[config.mk]
export PLATFORM = asap7
export DESIGN_NAME = branch_decision
export DESIGN_NICKNAME = d
export VERILOG_FILES = /design/src/rtl/branch_decision.sv
export SDC_FILE = /design/constraint.sdc
export NUM_CORES = 1
export LEC_CHECK = 0
export BUFFER_PORTS_ARGS = -buffer_cell BUFx4_ASAP7_75t_R
export CORE_MARGIN = 1
export CORE_UTILIZATION = 43
export CORNER = TC
export CTS_CLUSTER_DIAMETER = 25
export DETAILED_ROUTE_END_ITERATION = 16
export PLACE_DENSITY = 0.74
export SLEW_MARGIN = 20
export SYNTH_ARGS = -nofsm -noshare
export SYNTH_HDL_FRONTEND = slang
export SYNTH_SLANG_ARGS = --single-unit
[constraint.sdc]
# times in ps, capacitances in fF
create_clock -name clk -period 181 [get_ports clk]
set_clock_uncertainty 20 [all_clocks]
set_input_delay 18.1 -clock clk [delete_from_list [all_inputs] [get_ports clk]]
set_output_delay 18.1 -clock clk [all_outputs]
set_load 10 [all_outputs]
[src/rtl/branch_decision.sv]
// branch_decision: registered adder plus RISC-V branch comparator with a one-cycle latency.
// The comparison uses its own subtractor, so cin never affects taken or zero.
module branch_decision #(
    parameter int WIDTH = 4
) (
    input  logic             clk,
    input  logic             rst_n,
    input  logic [WIDTH-1:0] a,
    input  logic [WIDTH-1:0] b,
    input  logic             cin,
    input  logic [2:0]       op,
    input  logic             valid_in,
    output logic [WIDTH-1:0] s,
    output logic             cout,
    output logic             taken,
    output logic             valid_out,
    output logic             zero
);
    logic [WIDTH:0] sum;
    logic [WIDTH:0] diff;
    logic           eq;
    logic           ltu;
    logic           lt;
    logic           ovf;
    logic           cond;

    always_comb begin
        sum  = {1'b0, a} + {1'b0, b} + (WIDTH+1)'(cin);
        diff = {1'b0, a} + {1'b0, ~b} + (WIDTH+1)'(1);
        eq   = diff[WIDTH-1:0] == '0;
        // no carry out of a + ~b + 1 means a borrow, i.e. a < b unsigned
        ltu  = ~diff[WIDTH];
        ovf  = (a[WIDTH-1] ^ b[WIDTH-1]) & (a[WIDTH-1] ^ diff[WIDTH-1]);
        lt   = diff[WIDTH-1] ^ ovf;
        cond = op[2:1] == 2'b01 ? 1'b0 :
               op[2:1] == 2'b00 ? eq ^ op[0] :
               op[2:1] == 2'b10 ? lt ^ op[0] :
                                  ltu ^ op[0];
    end

    always_ff @(posedge clk or negedge rst_n) begin
        if (!rst_n) begin
            s         <= '0;
            cout      <= 1'b0;
            taken     <= 1'b0;
            valid_out <= 1'b0;
            zero      <= 1'b0;
        end else begin
            s         <= sum[WIDTH-1:0];
            cout      <= sum[WIDTH];
            taken     <= cond & valid_in;
            valid_out <= valid_in;
            zero      <= eq;
        end
    end
endmodule

; Yosys cells after proc, flatten, opt, wreduce, memory -nomap -nowiden
; Cells that the tools add are included.
[totals]
ff_bits = 8
latchBits = 0
ramBits = 0
mem_bits_ro = 0
in_bits = 15
output_inout_bits = 8
word_cells = 26
mem_count = 0
[classes]
n_addsub = 4
mul = 0
div = 0
magnitude_cmp = 0
n_eq_ne = 2
n_shift = 0
mux = 3
bitwise = 10
n_reduce_logical = 2
[op_table]
columns = op, n
row1 = 4-bit by 4-bit adder with 5-bit output, 2
row2 = 1-bit XOR, 6
row3 = 5-bit by 1-bit adder with 5-bit output, 1
row4 = 5-bit by 1-bit adder with 5-bit output (second input constant), 1
row5 = 4-bit logical NOT, 1
row6 = 4-bit inverter, 1
row7 = 1-bit 2-to-1 mux, 3
row8 = 1-bit AND, 2
row9 = 2-bit by 1-bit == test with 1-bit output (second input constant), 1
row10 = 2-bit == test (second input constant), 1
row11 = 2-bit logical NOT, 1
row12 = 1-bit inverter, 1

; Depth between registers and ports, before layout
; Gate-level depths: netlist of the first run.
[logic_depth]
word_depth = 11
mapped_depth = 6
ltp_nobuf = 6

; Worst setup path before layout of the first run
; No wires, ideal clock.
[synth_path]
path_kind = input port to flip-flop
startpoint = input port b[0]
endpoint = register s[3]
setup_time_ps = 24.7
t_arrival_ps = 161.0
required_ps = 136.3
path_slack_ps = -24.6
path_stages = 6
path_buffers = 0
path_cell_list = FAx1 -> INVx1 -> FAx1 -> FAx1 -> INVx1 -> FAx1
[synth_between]
elab_chain_len = 2
[synth_lines]
columns = element, line
row1 = start: declaration, 9  ; input logic [WIDTH-1:0] b,
row2 = 4-bit by 4-bit adder with 5-bit output, 28  ; sum = {1'b0, a} + {1'b0, b} + (WIDTH+1)'(cin);
row3 = 5-bit by 1-bit adder with 5-bit output, 28
row4 = net sum[3], 19  ; logic [WIDTH:0] sum;
row5 = end signal: assignment, 49  ; s <= sum[WIDTH-1:0];
row6 = end: declaration, 13  ; output logic [WIDTH-1:0] s,
; The timed path passes the listed nets, and every way through them passes these cells.

; Final worst setup path of the first run
; Ends and elaborated chain as after synthesis.

==> reports/qor.yml, run 1 <==
final_antenna_net_count: 0
die_y_um: 6.25
grt_max_degree: 9
p_int_uw: 108
synth_top_cells_by_count: "INVx1, DFFASRHQNx1, OA211x2"
clkTransAtPathRegs_ps: 14
p_switching_uw: 67.9
syn2layout_area_growth_pct: 72.0
syn-cell-area_um2: 7.76
synth_area_leaders: "DFFASRHQNx1, INVx1, FAx1"
max_stage_delay_ps: 40
post-route-period-util_pct: 109
fin_cells: 136
status: "finished, violations left"
drc_errors: 0
p_per_area_mw_per_mm2: 13200
post-synth-top-area-fraction_pct: 39.1
grt_pass1_vias: 673
row_count: 15
vias: 640
synthArstFlopShare_pct: 100
violations: "setup timing"
worst_pin_slew_ps: 51.4
worstPathCellList: "BUFx12f > FAx1 > INVx1 > FAx1 > FAx1 > INVx1 > FAx1"
postLayoutSetupSlackWorst_ps: -17.1
wl_m4_um: 14
grt_remaining_overflow: 0
final_nets: 127
clockPowerShare_pct: 18.3
required_ps: 172
max_clock_freq_mhz: 5050
avgRoutedWirePerCell_um: 1.10
core_area_um2: 17.1
hold_path_class: "input port to register"
hold_viol: 0
path_max_fanout: 2
m3_length_um: 83
crit_path_end_kind: "register"
tns_ps: -32.6
synthFlopType: "DFFASRHQNx1"
peakVddDrop_mv: 4.85
yosysTopAreaCell: "DFFASRHQNx1"
dp_slack_ps: -66.5
cts_buffer_depth: 2
dieWidth_um: 6.25
start_util_pct: 45.5
n_antenna_cell: 0
min_period_ps: 198
clockRootBuffer: "BUFx2"
pin_count: 23
min_to: "s[0]$_DFF_PN0_"
gp_congestion: 0.501
cts_buffers: 3
dp_hpwl_um: 133
ys_ff_latch: 8
h-tree-depth: 1
grt_pass1_wl_um: 255
synthDistinctLibCells: 22
topRoutingLayerUsed: "M5"
whs_ps: 1.87
synth_area_per_cell_um2: 0.136
seqPwrFrac_pct: 29.7
whs_path_depth: 4
setup_viol: 2
crit_path_frequent_cell: "FAx1"
start_kind: "input port"
p_leak_nw: 10.1
fp.dieArea_um2: 39.0
drt-m2-wl_um: 39
clkSinkCount: 8
grt_use_total_pct: 5.52
syn_inst: 57
drt_first_pass_iters: 3
drt_iter0_drc: 5
slew_headroom_pct: 83.9
power_uw: 176
fillers: 92
critPathSlowestCell: "FAx1"
maxCapViolCount: 0
power_frac_comb_pct: 52.0
grt_setup_unrepaired: "yes"
drt_wl_total_um: 150
drive_above_1_share_pct: 59.4
ys_seq_area_share_pct: 39.1
min_from: "cin"
crit_type: "input port to register"
ys_warn_count: 1
arrival_ps: 189
numPortBuffers: 22
drv_slew: 0
swShare_pct: 38.6
tritoncts: "built"
via_per_inst: 4.71
dp.cells: 125
synth.most_common_cell: "INVx1"
==> through the flow <==
stage,utilization [%],instance area [µm²]
3_5_place_dp,70.7,12.1
5_1_grt,78.2,13.3
3_3_place_gp,70.7,12.1
4_1_cts,77.2,13.2
6_report,78.2,13.3
2_1_floorplan,-,8.15
==> critical path, delay by kind of cell <==
kind | cells | cell delay (ps)
adder cells (fa/ha/maj) | 4 | 119
buffers and inverters | 3 | 51
==> cells by family after synthesis <==
group | synth area share, %
adder cells (fa/ha/maj) | 10.5
XOR/XNOR | 4.32
AO/OA/AOI/OAI | 26.7
AND/OR/NAND/NOR | 5.26
other | 0.564
flip-flops | 39.1
buffers and inverters | 13.5
==> registers in the layout (all words and copies together), names as in the netlist <==
name and count:
s 4, cout 1, taken 1, valid_out 1
zero 1
==> final cells by class <==
type	count	area, µm²	area share (%)
Clock buffer	3	0.219	1.64
Tap cell	30	0.875	6.56
Timing Repair Buffer	39	4.10	30.7
Sequential cell	8	3.03	22.7
Multi-Input combinational cell	26	3.63	27.2
Tie cell	8	0.350	2.62
Inverter	22	1.14	8.52
==> cell usage in the layout, fill, tap and decap left out, types with 2 or more instances in the layout <==
master / n
OA21x2: 2
BUFx4: 13
INVx1: 17
BUFx3: 11
OA211x2: 6
INVx3: 2
BUFx12f: 2
BUFx2: 9
TIEHIx1: 8
DFFASRHQNx1: 8
BUFx4f: 6
FAx1: 4
AO221x2: 2
==> how the worst max path moves through the flow <==
stage | startpoint | end | cells after the start | slack (ps)
detailed placement | a[0] | s[3]$_DFF_PN0_ | 7 | -67
global placement | a[0] | s[3]$_DFF_PN0_ | 7 | -61
CTS | b[0] | s[3]$_DFF_PN0_ | 7 | -19
floorplan | b[0] | s[3]$_DFF_PN0_ | 6 | -25
global route | b[0] | s[3]$_DFF_PN0_ | 7 | -24
finish | b[0] | s[3]$_DFF_PN0_ | 7 | -17
==> per-layer routing <==
layer | up-vias | track usage [%]
M7 | - | 0
M6 | 0 | 0
M5 | 0 | 4.16
M4 | 12 | 1.74
M3 | 32 | 12.7
M2 | 334 | 8.29
M1 | 262 | -
==> power groups by stage <==
stage | Sequential [mW] | Clock, mW | Combinational, mW
detailed placement | 0.0531 | 0 | 0.0844
CTS | 0.0523 | 0.0328 | 0.0901
finish | 0.0522 | 0.0323 | 0.0916
floorplan | 0.0528 | 0 | 0.0522
global placement | 0.0528 | 0 | 0.0836
global route | 0.0526 | 0.0354 | 0.0949
==> timing repair <==
item / CTS / global route
pin swaps: 4 / 4
hold buffers: 6 / 0
gates cloned: 0 / 0
setup buffers: 1 / 1
hold endpoints to repair: 10 / 0
endpoints found under the setup margin: 3 / 8
gates resized for setup: 8 / 6
No activity file was read; power rests on OpenSTA's default activity.
==> inputs of run 2 (changes only) <==
--- a/config.mk
+++ b/config.mk
@@ -5,13 +5,13 @@
 export SDC_FILE = /design/constraint.sdc
 export NUM_CORES = 1
 export LEC_CHECK = 0
-export BUFFER_PORTS_ARGS = -buffer_cell BUFx4_ASAP7_75t_R
+export BUFFER_PORTS_ARGS = -buffer_cell BUFx2_ASAP7_75t_R
 export CORE_MARGIN = 1
-export CORE_UTILIZATION = 43
+export CORE_UTILIZATION = 48
 export CORNER = TC
 export CTS_CLUSTER_DIAMETER = 25
 export DETAILED_ROUTE_END_ITERATION = 16
-export PLACE_DENSITY = 0.74
+export PLACE_DENSITY = 0.78
 export SLEW_MARGIN = 20
 export SYNTH_ARGS = -nofsm -noshare
 export SYNTH_HDL_FRONTEND = slang
==> constraint.sdc (replaced) <==
# times in ps, capacitances in fF
create_clock -name clk -period 220 [get_ports clk]
set_clock_uncertainty 20 [all_clocks]
set_input_delay 22 -clock clk [delete_from_list [all_inputs] [get_ports clk]]
set_output_delay 22 -clock clk [all_outputs]
set_load 10 [all_outputs]
==> run 2 against run 1 <==
  * The flow now finishes without violations
  * First-iteration DRC count unchanged
  * Worst setup slack gained 27 ps
  * Combinational power fell by 30%
  * Design area is 12% lower
  * Final cell count fell by 4.4%
==> reports/qor.yml, run 2 (synthesized netlist as in run 1, its figures left out) <==
status: "finished, final reports clean"
whs_path_depth: 3
drive_above_1_share_pct: 55.9
start_kind: "input port"
grt_setup_unrepaired: "no"
seq_area_um2: 3.03
power_frac_comb_pct: 47.9
drt_first_pass_iters: 2
die_y_um: 6.02
layout_common_cells: "BUFx2, INVx1, DFFASRHQNx1, TIEHIx1, BUFx3"
min_period_ps: 210
maxCapViolCount: 0
postLayoutSetupSlackWorst_ps: 9.67
hold_viol: 0
fin_cells: 130
pin_count: 23
largest_reg_flops: 4
min_from: "valid_in"
cts_buffers: 3
final_common_cell: "BUFx2"
crit_path_end_kind: "register"
min_to: "valid_out$_DFF_PN0_"
vias: 630
grt_use_total_pct: 5.25
multiInputGateArea_um2: 3.63
grt_max_degree: 9
arrival_ps: 202
max_stage_delay_ps: 38
n_antenna_cell: 0
postCtsSetupBuffers: 0
start_util_pct: 52.1
clkTransAtPathRegs_ps: 14
post-route-period-util_pct: 95.6
grt_remaining_overflow: 0
whs_ps: 3.38
power_uw: 134
p_switching_uw: 54.4
fp.dieArea_um2: 36.2
p_per_area_mw_per_mm2: 11400
post-route-util_pct: 78.9
clockPowerShare_pct: 20.0
clkSinkCount: 8
drt_wl_total_um: 136
drv_slew: 0
numPortBuffers: 22
tritoncts: "built"
syn2layout_area_growth_pct: 51.5
final_nets: 123
p_int_uw: 79.1
p_leak_nw: 7.46
cts_buffer_depth: 2
worstPathCellList: "BUFx2 > FAx1 > INVx1 > FAx1 > FAx1 > INVx1 > FAx1"
dp_slack_ps: -23.5
setup_viol: 0
tns_ps: 0
fillers: 78
drc_errors: 0
critPathSlowestCell: "FAx1"
crit_path_frequent_cell: "FAx1"
dp_hpwl_um: 120
core_area_um2: 14.9
swShare_pct: 40.7
gp_congestion: 0.515
worst_pin_slew_ps: 52.7
final_antenna_net_count: 0
largest-register: "s"
row_count: 14
hold_path_class: "input port to register"
avgRoutedWirePerCell_um: 1.05
placed_cell_area_um2: 11.1
crit_type: "input port to register"
seqPwrFrac_pct: 32.1
grt_pass1_wl_um: 233
peakVddDrop_mv: 2.85
dp.cells: 121
dieWidth_um: 6.02
final_area_um2: 11.8
max_clock_freq_mhz: 4750
slew_headroom_pct: 83.5
via_per_inst: 4.85
grt_pass1_vias: 649
cts_resized: 0
path_max_fanout: 3
h-tree-depth: 1
clockRootBuffer: "BUFx2"
drt_iter0_drc: 5
required_ps: 212
[run 2: worst max-delay path by stage]
| stage | cells after the start | to | startpoint |
|---|---|---|---|
| 2_1_floorplan | 6 | s[3]$_DFF_PN0_ | b[0] |
| 3_3_place_gp | 7 | s[3]$_DFF_PN0_ | b[0] |
| 3_5_place_dp | 7 | s[3]$_DFF_PN0_ | b[0] |
| 4_1_cts | 8 | s[3]$_DFF_PN0_ | cin |
| 5_1_grt | 7 | s[3]$_DFF_PN0_ | b[0] |
| 6_report | 7 | s[3]$_DFF_PN0_ | b[0] |
[run 2: final cells by class]
type                       count  area share [%]
multi-input combinational     26            30.9
sequential                     8            25.8
timing repair buffer          35            22.6
inverter                      22            8.93
tap                           28            6.95
tie                            8            2.98
clock buffer                   3            1.86
[run 2: power by group through the flow]
stage	logic, mW	registers (mW)	clock network [mW]
global placement	0.0613	0.0435	0
CTS	0.0645	0.0429	0.0269
finish	0.0639	0.0428	0.0267
detailed placement	0.0619	0.0436	0
global route	0.0666	0.0430	0.0283
floorplan	0.0428	0.0434	0
[run 2: worst max-delay path: cells and delay by family]
kind | cells | cell delay (ps)
fa+ha+maj | 4 | 120
buf+inv | 3 | 59
[run 2: what timing repair did]
| item | in CTS | in global routing |
|---|---|---|
| setup endpoints to repair | 0 | 1 |
| hold endpoints to repair | 10 | 0 |
| hold buffers | 7 | 0 |
[run 2: per-layer routing]
metal / track usage (%) / vias up / wire (µm)
M7: 0 / - / 0
M6: 0 / 0 / 0
M5: 4.71 / 0 / 13
M4: 0.965 / 14 / 11
M3: 12.4 / 37 / 75
M2: 7.35 / 326 / 36
M1: - / 253 / -
